==> src/rtl/mem_ctrl_pkg.sv <==
// Shared definitions for the memory access controller: default widths,
// controller state encoding and the request word layout.
package mem_ctrl_pkg;

  localparam int ADDR_W_DEF = 5;
  localparam int DATA_W_DEF = 8;

  typedef enum logic [1:0] {
    ST_IDLE   = 2'd0,
    ST_ACCESS = 2'd1,
    ST_RESP   = 2'd2,
    ST_VERIFY = 2'd3
  } state_t;

  // Request word as stored in the FIFO, MSB first: {write, adr, data}.
  typedef struct packed {
    logic                  write;
    logic [ADDR_W_DEF-1:0] adr;
    logic [DATA_W_DEF-1:0] data;
  } req_t;

  function automatic int req_width(input int addr_w, input int data_w);
    return 1 + addr_w + data_w;
  endfunction

endpackage

==> src/rtl/mem_req_fifo.sv <==
// Synchronous request FIFO. DEPTH must be a power of two so the
// pointers wrap naturally; a push while full is dropped even if a pop
// happens in the same cycle.
module mem_req_fifo #(
  parameter int WIDTH = 14,
  parameter int DEPTH = 2,
  localparam int PTR_W = (DEPTH > 1) ? $clog2(DEPTH) : 1,
  localparam int CNT_W = $clog2(DEPTH) + 1
) (
  input  logic             clk,
  input  logic             rst,
  input  logic             push,
  input  logic             pop,
  input  logic [WIDTH-1:0] din,
  output logic [WIDTH-1:0] dout,
  output logic             full,
  output logic             empty,
  output logic [CNT_W-1:0] count
);

  logic [WIDTH-1:0] storage [DEPTH];
  logic [PTR_W-1:0] wr_ptr;
  logic [PTR_W-1:0] rd_ptr;
  logic             do_push;
  logic             do_pop;

  assign full    = (count == CNT_W'(DEPTH));
  assign empty   = (count == '0);
  assign do_push = push && !full;
  assign do_pop  = pop && !empty;
  assign dout    = storage[rd_ptr];

  // Entry storage; contents need no reset since count gates every read.
  always_ff @(posedge clk) begin
    if (do_push) storage[wr_ptr] <= din;
  end

  // Pointer and occupancy bookkeeping.
  always_ff @(posedge clk) begin
    if (rst) begin
      wr_ptr <= '0;
      rd_ptr <= '0;
      count  <= '0;
    end else begin
      if (do_push) wr_ptr <= wr_ptr + 1'b1;
      if (do_pop)  rd_ptr <= rd_ptr + 1'b1;
      case ({do_push, do_pop})
        2'b10:   count <= count + 1'b1;
        2'b01:   count <= count - 1'b1;
        default: count <= count;
      endcase
    end
  end

endmodule

==> src/rtl/mem_access_ctrl.sv <==
// Requester-side controller for the 32x8 single-port memory.
// Optional build macro: MEM_WR_VERIFY_EN adds a read-back check after
// every write and reports a mismatch on rsp_err.
//
//  state  | meaning
//  IDLE   | waiting for a queued request; pops and drives the bus when one exists
//  ACCESS | one-cycle bus access (write commits / read data sampled at closing edge)
//  VERIFY | write read-back cycle, only with MEM_WR_VERIFY_EN
//  RESP   | response held on rsp_* until the consumer takes it
module mem_access_ctrl
  import mem_ctrl_pkg::*;
#(
  parameter int ADDR_W = ADDR_W_DEF,
  parameter int DATA_W = DATA_W_DEF,
  parameter int DEPTH  = 2
) (
  input  logic              clk,
  input  logic              rst,
  input  logic              req_valid,
  output logic              req_ready,
  input  logic              req_write,
  input  logic [ADDR_W-1:0] req_adr,
  input  logic [DATA_W-1:0] req_data,
  output logic              rsp_valid,
  input  logic              rsp_ready,
  output logic              rsp_write,
  output logic [DATA_W-1:0] rsp_data,
  output logic              rsp_err,
  output logic [ADDR_W-1:0] mem_adr,
  output logic [DATA_W-1:0] mem_data,
  output logic              mem_wen,
  output logic              mem_read,
  input  logic [DATA_W-1:0] mem_rdata
);

  localparam int REQ_W = req_width(ADDR_W, DATA_W);
  localparam int CNT_W = $clog2(DEPTH) + 1;

  state_t            state, state_nxt;
  logic              fifo_push, fifo_pop, fifo_full, fifo_empty;
  logic [REQ_W-1:0]  fifo_din, fifo_dout;
  // Occupancy is not needed by the FSM; kept wired for debug visibility.
  logic [CNT_W-1:0]  unused_fifo_count;

  logic              head_write;
  logic [ADDR_W-1:0] head_adr;
  logic [DATA_W-1:0] head_data;

  logic [ADDR_W-1:0] mem_adr_nxt;
  logic [DATA_W-1:0] mem_data_nxt;
  logic              mem_wen_nxt, mem_read_nxt;
  logic              rsp_valid_nxt, rsp_write_nxt;
  logic [DATA_W-1:0] rsp_data_nxt;

  assign req_ready = !fifo_full;
  assign fifo_push = req_valid && req_ready;
  assign fifo_din  = {req_write, req_adr, req_data};
  assign {head_write, head_adr, head_data} = fifo_dout;

  mem_req_fifo #(
    .WIDTH (REQ_W),
    .DEPTH (DEPTH)
  ) u_fifo (
    .clk   (clk),
    .rst   (rst),
    .push  (fifo_push),
    .pop   (fifo_pop),
    .din   (fifo_din),
    .dout  (fifo_dout),
    .full  (fifo_full),
    .empty (fifo_empty),
    .count (unused_fifo_count)
  );

`ifdef MEM_WR_VERIFY_EN
  logic rsp_err_q, rsp_err_nxt;
  assign rsp_err = rsp_err_q;

  // Error flag register; only meaningful on write acks after read-back.
  always_ff @(posedge clk) begin
    if (rst) rsp_err_q <= 1'b0;
    else     rsp_err_q <= rsp_err_nxt;
  end
`else
  assign rsp_err = 1'b0;
`endif

  // Next-state and next-value logic for all registered outputs.
  always_comb begin
    state_nxt     = state;
    fifo_pop      = 1'b0;
    mem_adr_nxt   = mem_adr;
    mem_data_nxt  = mem_data;
    mem_wen_nxt   = 1'b0;
    mem_read_nxt  = 1'b0;
    rsp_valid_nxt = rsp_valid;
    rsp_write_nxt = rsp_write;
    rsp_data_nxt  = rsp_data;
`ifdef MEM_WR_VERIFY_EN
    rsp_err_nxt   = rsp_err_q;
`endif
    case (state)
      ST_IDLE: begin
        if (!fifo_empty) begin
          fifo_pop     = 1'b1;
          mem_adr_nxt  = head_adr;
          mem_data_nxt = head_data;
          mem_wen_nxt  = head_write;
          mem_read_nxt = !head_write;
          state_nxt    = ST_ACCESS;
        end
      end
      ST_ACCESS: begin
        // mem_wen is still high during ACCESS, so it tells a write from a read.
        if (mem_wen) begin
`ifdef MEM_WR_VERIFY_EN
          mem_read_nxt  = 1'b1;
          state_nxt     = ST_VERIFY;
`else
          rsp_valid_nxt = 1'b1;
          rsp_write_nxt = 1'b1;
          rsp_data_nxt  = mem_data;
          state_nxt     = ST_RESP;
`endif
        end else begin
          rsp_valid_nxt = 1'b1;
          rsp_write_nxt = 1'b0;
          rsp_data_nxt  = mem_rdata;
`ifdef MEM_WR_VERIFY_EN
          rsp_err_nxt   = 1'b0;
`endif
          state_nxt     = ST_RESP;
        end
      end
`ifdef MEM_WR_VERIFY_EN
      ST_VERIFY: begin
        rsp_valid_nxt = 1'b1;
        rsp_write_nxt = 1'b1;
        rsp_data_nxt  = mem_rdata;
        rsp_err_nxt   = (mem_rdata != mem_data);
        state_nxt     = ST_RESP;
      end
`endif
      ST_RESP: begin
        if (rsp_ready) begin
          rsp_valid_nxt = 1'b0;
          state_nxt     = ST_IDLE;
        end
      end
      default: state_nxt = ST_IDLE;
    endcase
  end

  // State, bus and response registers.
  always_ff @(posedge clk) begin
    if (rst) begin
      state     <= ST_IDLE;
      mem_adr   <= '0;
      mem_data  <= '0;
      mem_wen   <= 1'b0;
      mem_read  <= 1'b0;
      rsp_valid <= 1'b0;
      rsp_write <= 1'b0;
      rsp_data  <= '0;
    end else begin
      state     <= state_nxt;
      mem_adr   <= mem_adr_nxt;
      mem_data  <= mem_data_nxt;
      mem_wen   <= mem_wen_nxt;
      mem_read  <= mem_read_nxt;
      rsp_valid <= rsp_valid_nxt;
      rsp_write <= rsp_write_nxt;
      rsp_data  <= rsp_data_nxt;
    end
  end

endmodule

==> config.mk <==
export PLATFORM = ihp-sg13g2
export DESIGN_NAME = mem_access_ctrl
export DESIGN_NICKNAME = d
export VERILOG_FILES = /design/src/rtl/mem_ctrl_pkg.sv /design/src/rtl/mem_req_fifo.sv /design/src/rtl/mem_access_ctrl.sv
export SDC_FILE = /design/constraint.sdc
export NUM_CORES = 1
export LEC_CHECK = 0
export BUFFER_PORTS_ARGS = -buffer_cell sg13g2_buf_2
export CORE_ASPECT_RATIO = 0.8
export CORE_MARGIN = 24
export CORE_UTILIZATION = 47
export DETAILED_ROUTE_END_ITERATION = 6
export GPL_ROUTABILITY_DRIVEN = 0
export PLACE_DENSITY = 0.7
export SYNTH_ARGS = -nofsm -noshare
export SYNTH_HDL_FRONTEND = slang
export SYNTH_HIERARCHICAL = 1
export SYNTH_SLANG_ARGS = --single-unit
==> constraint.sdc <==
create_clock -name clk -period 2.6 [get_ports clk]
set_input_delay 0.13 -clock clk [delete_from_list [all_inputs] [get_ports clk]]
set_output_delay 0.13 -clock clk [all_outputs]
set_load 0.005 [all_outputs]
==> impl_metrics.tcl, run 1 <==
set metrics [dict create \
    crit_required_ns 2.81 \
    clock-sinks 60 \
    fp.coreArea_um2 10100 \
    yosysTopAreaCellShare 0.581 \
    hold_viol 0 \
    fin_area_um2 6600 \
    critPathLaunchType "register" \
    grt_max_degree 17 \
    violations "max-fanout violations" \
    start_util 0.503 \
    drtIter0Drc 81 \
    synth_area_leaders "dfrbpq_1 (58%), mux2_1 (14%), a21oi_1 (3.4%)" \
    synth_top_cell_by_area "dfrbpq_1" \
    vias 1943 \
    busiest_layer "Metal2" \
    mostFrequentLayoutCells "dfrbpq_1 (60), tiehi (60), buf_2 (51)" \
    grtUsageTotal 0.0518 \
    fin_crit_ns 1.67 \
    viasPerCell 5.03 \
    ios 53 \
    row_count 23 \
    finClkSkew_ns 0.00393 \
    ys_warn_count 4 \
    fillers 484 \
    grtUsagemetal4 0 \
    wl_um 8510 \
    drc 0 \
    clock_latency_ns 0.33 \
    drv_fanout 1 \
    yosysSeqAreaShare 0.581 \
    rsz0062_at_grt "false" \
    avgSynthCellArea_um2 21.6 \
    fmax_mhz 597 \
    nNetsFinal 410 \
    worstSetupEndpointType "register" \
    cts.path.max_buffers 2 \
    regArea_um2 2940 \
    area_delta_synth_final_pct 30.4 \
    setup_viol 0 \
    ant_nets 0 \
    arrival_ns 1.88 \
    die_w_um 164 \
    synthesis.area_um2 5060 \
    clk_pin_slew_ns 0.03 \
    cts_root_buf "buf_4" \
    cts_tree "built" \
    dp_hpwl_um 6630 \
    multiInputGateArea_um2 1810 \
    p_per_area_nw_per_um2 431 \
    cts_resized 0 \
    h-tree-depth 4 \
    grt_overflow 0 \
    grt_pass1_wl_um 13000 \
    power.total_mw 2.84 \
    grt_pass1_vias 2065 \
    diodes 0 \
    max-slew-margin-rel 0.843 \
    metal2_usage 0.111 \
    ir_drop_uv 6520 \
    place_ws_ns 0.934 \
    tap_cells 0 \
    fp.dieH_um 141 \
    layout-drive-gt1-share 0.246 \
    hp-class "primary input to register" \
    cts_buffers 17 \
    placed_cell_area_um2 5850 \
    synth_cell_types 31 \
    fin_crit_sh 0.644 \
    outcome "complete, but fails checks" \
    syn_inst 234 \
    drv_slew 0 \
    crit_type "register to register" \
    port_buffers 51 \
    drt_first_pass_iters 3 \
    use_metal3 0.0971 \
    antenna_found_initial 0 \
    timing.hold.ws_ns 0.0218 \
    wire_per_inst_um 22.0 \
    synth-seq-cells 60 \
    finalWorstSetupSlack_ns 0.926 \
    fin_setup_tns_ns 0 \
    leakagePower_nw 262 \
    max-cap-violations 0 \
    dieArea_um2 23100 \
    crit_fanout 8 \
    worstMarginPinSlew_ns 0.394 \
]
[final timing paths]
| check | start | slack, ns | endpoint | cells past startpoint |
|---|---|---|---|---|
| setup / recovery | u_fifo/count[0] | 0.93 | u_fifo/storage[0][2] | 7 |
| hold / removal | req_adr[1] | 0.02 | u_fifo/storage[1][9] | 2 |
| setup reg to reg | u_fifo/count[0] | 0.93 | u_fifo/storage[0][2] | 7 |
| hold reg to reg | rsp_write | 0.30 | rsp_write | 2 |
[cells in the mapped netlist]
cell type  instances
a221oi_1           7
nand3b_1           2
a21oi_2            9
and2_1             2
nand2b_2           2
tiehi              2
nand3_1            2
inv_1             10
or3_1              1
buf_4              2
nor2b_1            5
nor3_2             1
buf_2              3
inv_8              1
buf_16             1
a21o_1             1
nand2b_1          10
nand2_1           20
tielo              1
dfrbpq_1          60
mux2_1            39
nor2_1             5
buf_8              3
nor3_1             2
mux2_2             4
buf_1              5
o21ai_1            4
a21oi_1           19
inv_4              1
nand2_2            9
xor2_1             1
[per-stage QoR]
stage	std cells	utilization
final	386	0.657
after global routing	386	0.657
after detailed placement	344	0.581
after global placement	344	0.581
after floorplan	292	-
after CTS	380	0.647
[metal layers]
metal,up-vias,routed length [um],share of wire
Metal5,-,0,0
Metal4,0,5,0.00059
Metal3,4,4410,0.52
Metal2,853,4090,0.48
Metal1,1086,-,-
[power by group]
part / switching (mW) / internal (mW)
combinational: 0.194 / 0.268
sequential: 0.0923 / 1.56
clock: 0.259 / 0.467
[what timing repair did]
item                                    4_1_cts  5_1_grt
hold buffers                                 15        6
hold endpoints to repair                     18        8
setup buffers                                 0        0
endpoints found under the setup margin        0        0
[logic make-up after synthesis]
group           count (synthesis)  synth area share
other cells                     3           0.00430
mux                            43             0.156
simple gates                   61             0.109
buf+inv                        26            0.0577
flops                          60             0.581
compound gates                 40            0.0896
xor+xnor                        1           0.00287
[area by class of cell]
| cell class | count | share of cell area |
|---|---|---|
| Sequential cell | 60 | 0.445 |
| Multi-Input combinational cell | 145 | 0.274 |
| Timing Repair Buffer | 87 | 0.138 |
| Tie cell | 61 | 0.0671 |
| Clock buffer | 17 | 0.0594 |
| Inverter | 12 | 0.0126 |
| Clock inverter | 4 | 0.00330 |
[worst max-delay path, cell delays in order (launching register included)]
cell	delay, ns
dfrbpq_1	0.24
nand2b_2	0.15
inv_4	0.04
nor2b_1	0.22
inv_1	0.12
nor3_2	0.27
buf_1	0.29
mux2_2	0.23
[sequential cells by signal (all words and copies together) (netlist names), named ones only]
signal          count
state               2
u_fifo/storage     28
mem_data            8
mem_wen             1
mem_adr             5
rsp_write           1
mem_read            1
rsp_data            8
u_fifo/count        2
u_fifo/wr_ptr       1
rsp_valid           1
u_fifo/rd_ptr       1
Power figures use the tool's default switching activity.
==> run 2: changes to the inputs <==
Clock period 2.6 ns to 1.7 ns, I/O delays scaled along.
==> impl_metrics.tcl, run 2 (synthesized netlist as in run 1, its figures left out) <==
set metrics [dict create \
    outcome "complete, but fails checks" \
    violations "max-fanout violations" \
    ios 53 \
    worstMarginPinSlew_ns 0.264 \
    placed_cell_area_um2 5860 \
    wl_metal3_um 4490 \
    top_layer "Metal4" \
    reg.largest.list "u_fifo/storage: 28 flops, mem_data: 8 flops, rsp_data: 8 flops" \
    die_w_um 164 \
    grt_max_degree 17 \
    cts_tree "built" \
    drt_first_pass_iters 4 \
    ir_drop_uv 5080 \
    cts_root_buf "buf_4" \
    grt_overflow 0 \
    ant_nets 0 \
    fp.dieH_um 141 \
    cts.path.max_buffers 2 \
    fin_crit_ns 1.45 \
    drtIter0Drc 104 \
    drv_slew 0 \
    wire_per_inst_um 22.1 \
    dieArea_um2 23100 \
    fp.coreArea_um2 10100 \
    wl_metal2_um 4130 \
    wl_um 8650 \
    mostFrequentLayoutCells "dfrbpq_1 (60), tiehi (60), buf_2 (51)" \
    fmax_mhz 692 \
    setup_viol 0 \
    regMostFlops "u_fifo/storage" \
    post-cts-setup-buffer-count 0 \
    diodes 0 \
    area_delta_synth_final_pct 32.0 \
    port_buffers 51 \
    rsz0062_at_grt "false" \
    crit_type "register to register" \
    arrival_ns 1.66 \
    tap_cells 0 \
    grtUsageTotal 0.0524 \
    cts_buffers 17 \
    crit_fanout 8 \
    crit_required_ns 1.91 \
    layout-drive-gt1-share 0.242 \
    hp-class "primary input to register" \
    power.total_mw 4.35 \
    fillers 490 \
    fin_crit_sh 0.850 \
    hold_viol 0 \
    fin_setup_tns_ns 0 \
    wl_metal4_um 33 \
    max-cap-violations 0 \
    h-tree-depth 4 \
    start_util 0.503 \
    grt_pass1_vias 2175 \
    viasPerCell 5.10 \
    clock-sinks 60 \
    finClkSkew_ns 0.00841 \
    largest_register_ff_count 28 \
    critPathLaunchType "register" \
    row_count 23 \
    antenna_found_initial 0 \
    worstSetupEndpointType "register" \
    grt_pass1_wl_um 13200 \
    clk_pin_slew_ns 0.03 \
    leakagePower_nw 257 \
    vias 2000 \
    fin_area_um2 6680 \
    drc 0 \
    p_per_area_nw_per_um2 651 \
    dp_hpwl_um 6630 \
    drv_fanout 1 \
    clock_latency_ns 0.33 \
    max-slew-margin-rel 0.895 \
    nNetsFinal 416 \
]
run 2: layout make-up:
| cell class | count | area [um2] | area share |
|---|---|---|---|
| multi-input cells | 145 | 1810 | 0.271 |
| clock buffers | 17 | 392 | 0.0586 |
| tie cells | 61 | 443 | 0.0663 |
| repair buffers | 93 | 994 | 0.149 |
| flip-flops and latches | 60 | 2940 | 0.440 |
| clock inverters | 4 | 21.8 | 0.00326 |
| inverters | 12 | 83.5 | 0.0125 |
run 2: layer usage:
layer,vias to the layer above,global-route usage
Metal1,1102,-
Metal2,888,0.110
Metal3,10,0.100
Metal4,0,0
Metal5,-,0
run 2: worst paths after layout:
path | slack (ns) | depth (start not counted) | endpoint | start
min reg2reg | 0.30 | 2 | rsp_data[2] | rsp_data[2]
max | 0.25 | 7 | u_fifo/storage[0][1] | u_fifo/count[0]
min | 0.11 | 4 | u_fifo/wr_ptr | req_valid
max reg2reg | 0.25 | 7 | u_fifo/storage[0][1] | u_fifo/count[0]
run 2: power by group:
group | switching, mW | total [mW] | internal (mW)
clock network | 0.392 | 1.11 | 0.714
registers | 0.138 | 2.53 | 2.39
logic | 0.299 | 0.717 | 0.418
run 2: metrics by stage:
stage	util	hold WS [ns]	cells	worst slack (ns)
2_1_floorplan	-	0.138	292	0.433
3_3_place_gp	0.583	0.249	346	0.330
3_5_place_dp	0.583	0.258	346	0.275
4_1_cts	0.663	0.00758	391	0.265
5_1_grt	0.664	0.101	392	0.132
6_report	0.664	0.112	392	0.254
run 2: worst max-delay path: stages (launching register included):
cell and delay (ns):
dfrbpq_1 0.24, nand2b_2 0.15, inv_4 0.04, nor2b_1 0.21, inv_1 0.11, nor3_2 0.11
buf_1 0.23, mux2_2 0.23
run 2: timing repair:
action                                 4_1_cts  5_1_grt
gates resized for setup                      0        0
endpoints found under the hold margin       38        1
hold buffers                                24        1
==> run 3: changes to the inputs <==
Settings changed: CORE_UTILIZATION 47 to 55, PLACE_DENSITY 0.7 to 0.81, REMOVE_ABC_BUFFERS from default to 1.
==> impl_metrics.tcl, run 3 (synthesized netlist as in run 1, its figures left out) <==
set metrics [dict create \
    cts_resized 0 \
    violations "max-fanout violations" \
    drv_slew 0 \
    clock-sinks 60 \
    placed_cell_area_um2 5880 \
    regArea_um2 2940 \
    crit_type "register to register" \
    cts.path.max_buffers 2 \
    r2r_cells 7 \
    outcome "complete, but fails checks" \
    viasPerCell 5.15 \
    hold_viol 0 \
    fin_area_um2 6670 \
    clk_pin_slew_ns 0.03 \
    layout-drive-gt1-share 0.245 \
    hp-class "primary input to register" \
    cts_tree "built" \
    antenna_found_initial 0 \
    worstMarginPinSlew_ns 0.344 \
    fp.coreArea_um2 8900 \
    cp.buffers_inverters 3 \
    setup_viol 0 \
    max-cap-violations 0 \
    cp_slowest_cell "nand3_1" \
    post-cts-setup-buffer-count 0 \
    finClkSkew_ns 0.00220 \
    rsz0062_at_grt "false" \
    drv_fanout 1 \
    wl_um 9010 \
    crit_fanout 7 \
    fin_crit_sh 0.863 \
    tap_cells 0 \
    fin_crit_ns 1.47 \
    grt_pass1_wl_um 14000 \
    power.total_mw 4.37 \
    crit_required_ns 1.91 \
    ir_drop_uv 5570 \
    clock_latency_ns 0.33 \
    fin_setup_tns_ns 0 \
    mostFrequentLayoutCells "dfrbpq_1 (60), tiehi (60), buf_2 (52)" \
    row_count 22 \
    area_delta_synth_final_pct 31.7 \
    grt_pass1_vias 2141 \
    path_common_cell "buf_1" \
    fmax_mhz 681 \
    cp.depth 7 \
    cts_buffers 17 \
    max_stage_delay_ns 0.27 \
    drc 0 \
    dp_hpwl_um 6880 \
    drtIter0Drc 96 \
    critPathLaunchType "register" \
    max-slew-margin-rel 0.863 \
    arrival_ns 1.68 \
    dieArea_um2 20800 \
    regMostFlops "u_fifo/storage" \
    ant_nets 0 \
    largest_register_ff_count 28 \
    cp_top_family "simple AND/OR/NAND/NOR gates" \
    crit_chain "nand2b_2 -> inv_4 -> nor2b_1 -> buf_1 -> nand3_1 -> buf_1 -> mux2_1" \
    grt_overflow 0 \
    timing.hold.ws_ns 0.0308 \
    grtUsageTotal 0.0616 \
    multiInputGateArea_um2 1810 \
    ios 53 \
    leakagePower_nw 194 \
    grt_max_degree 17 \
    p_per_area_nw_per_um2 656 \
    reg.largest.list "u_fifo/storage: 28 flops, mem_data: 8 flops, rsp_data: 8 flops" \
    rrSetupSlack_ns 0.23 \
    drt_first_pass_iters 4 \
    wire_per_inst_um 23.0 \
    start_util 0.569 \
    diodes 0 \
    cts_root_buf "buf_4" \
    nNetsFinal 416 \
    fp.dieH_um 134 \
    fillers 362 \
    h-tree-depth 4 \
    die_w_um 155 \
    vias 2020 \
    port_buffers 51 \
    hold_depth 4 \
    worstSetupEndpointType "register" \
]
[run 3: changes by cell type in the layout (fill, tap and decap cells not counted)]
cell,previous run,this run
buf_2,51,52
buf_1,17,18
dlygate4sd3_1,25,23
[run 3: timing repair]
action | CTS | global route
hold endpoints to repair | 38 | 0
hold buffers | 23 | 0
endpoints found under the setup margin | 0 | 0
[run 3: worst paths after layout]
path,end,startpoint
hold reg to reg,rsp_write,rsp_write
setup reg to reg,u_fifo/storage[1][11],u_fifo/count[0]
hold / removal,rsp_data[7],mem_rdata[7]
setup / recovery,u_fifo/storage[1][11],u_fifo/count[0]
[run 3: metal layers]
layer	wire, um	vias up	share of wire	GRT usage
Metal4	141	0	0.016	0
Metal2	5000	892	0.56	0.160
Metal1	-	1105	-	-
Metal5	0	-	0	0
Metal3	3860	23	0.43	0.0944
[run 3: power by group]
part / total (mW) / switching, mW / internal (mW)
clock network: 1.11 / 0.394 / 0.714
logic: 0.729 / 0.313 / 0.416
registers: 2.54 / 0.149 / 2.39
total: 4.37 / 0.855 / 3.52
[run 3: layout make-up]
class | instances | area share
clock buffers | 17 | 0.0588
clock inverters | 4 | 0.00327
inverters | 12 | 0.0125
multi-input cells | 145 | 0.271
flip-flops and latches | 60 | 0.441
tie cells | 61 | 0.0664
repair buffers | 93 | 0.147
[run 3: worst register-to-register path: cells and delay by family (launching register included)]
family / cells / stage delay, ns
multiplexers: 1 / 0.17
AND/OR/NAND/NOR: 3 / 0.51
flip-flops: 1 / 0.25
buffers and inverters: 3 / 0.42
[run 3: stage by stage]
stage / instances / worst slack [ns] / utilization
2_1_floorplan: 278 / 0.246 / -
3_3_place_gp: 348 / 0.332 / 0.660
3_5_place_dp: 348 / 0.256 / 0.660
4_1_cts: 392 / 0.244 / 0.749
5_1_grt: 392 / 0.130 / 0.749
6_report: 392 / 0.232 / 0.749
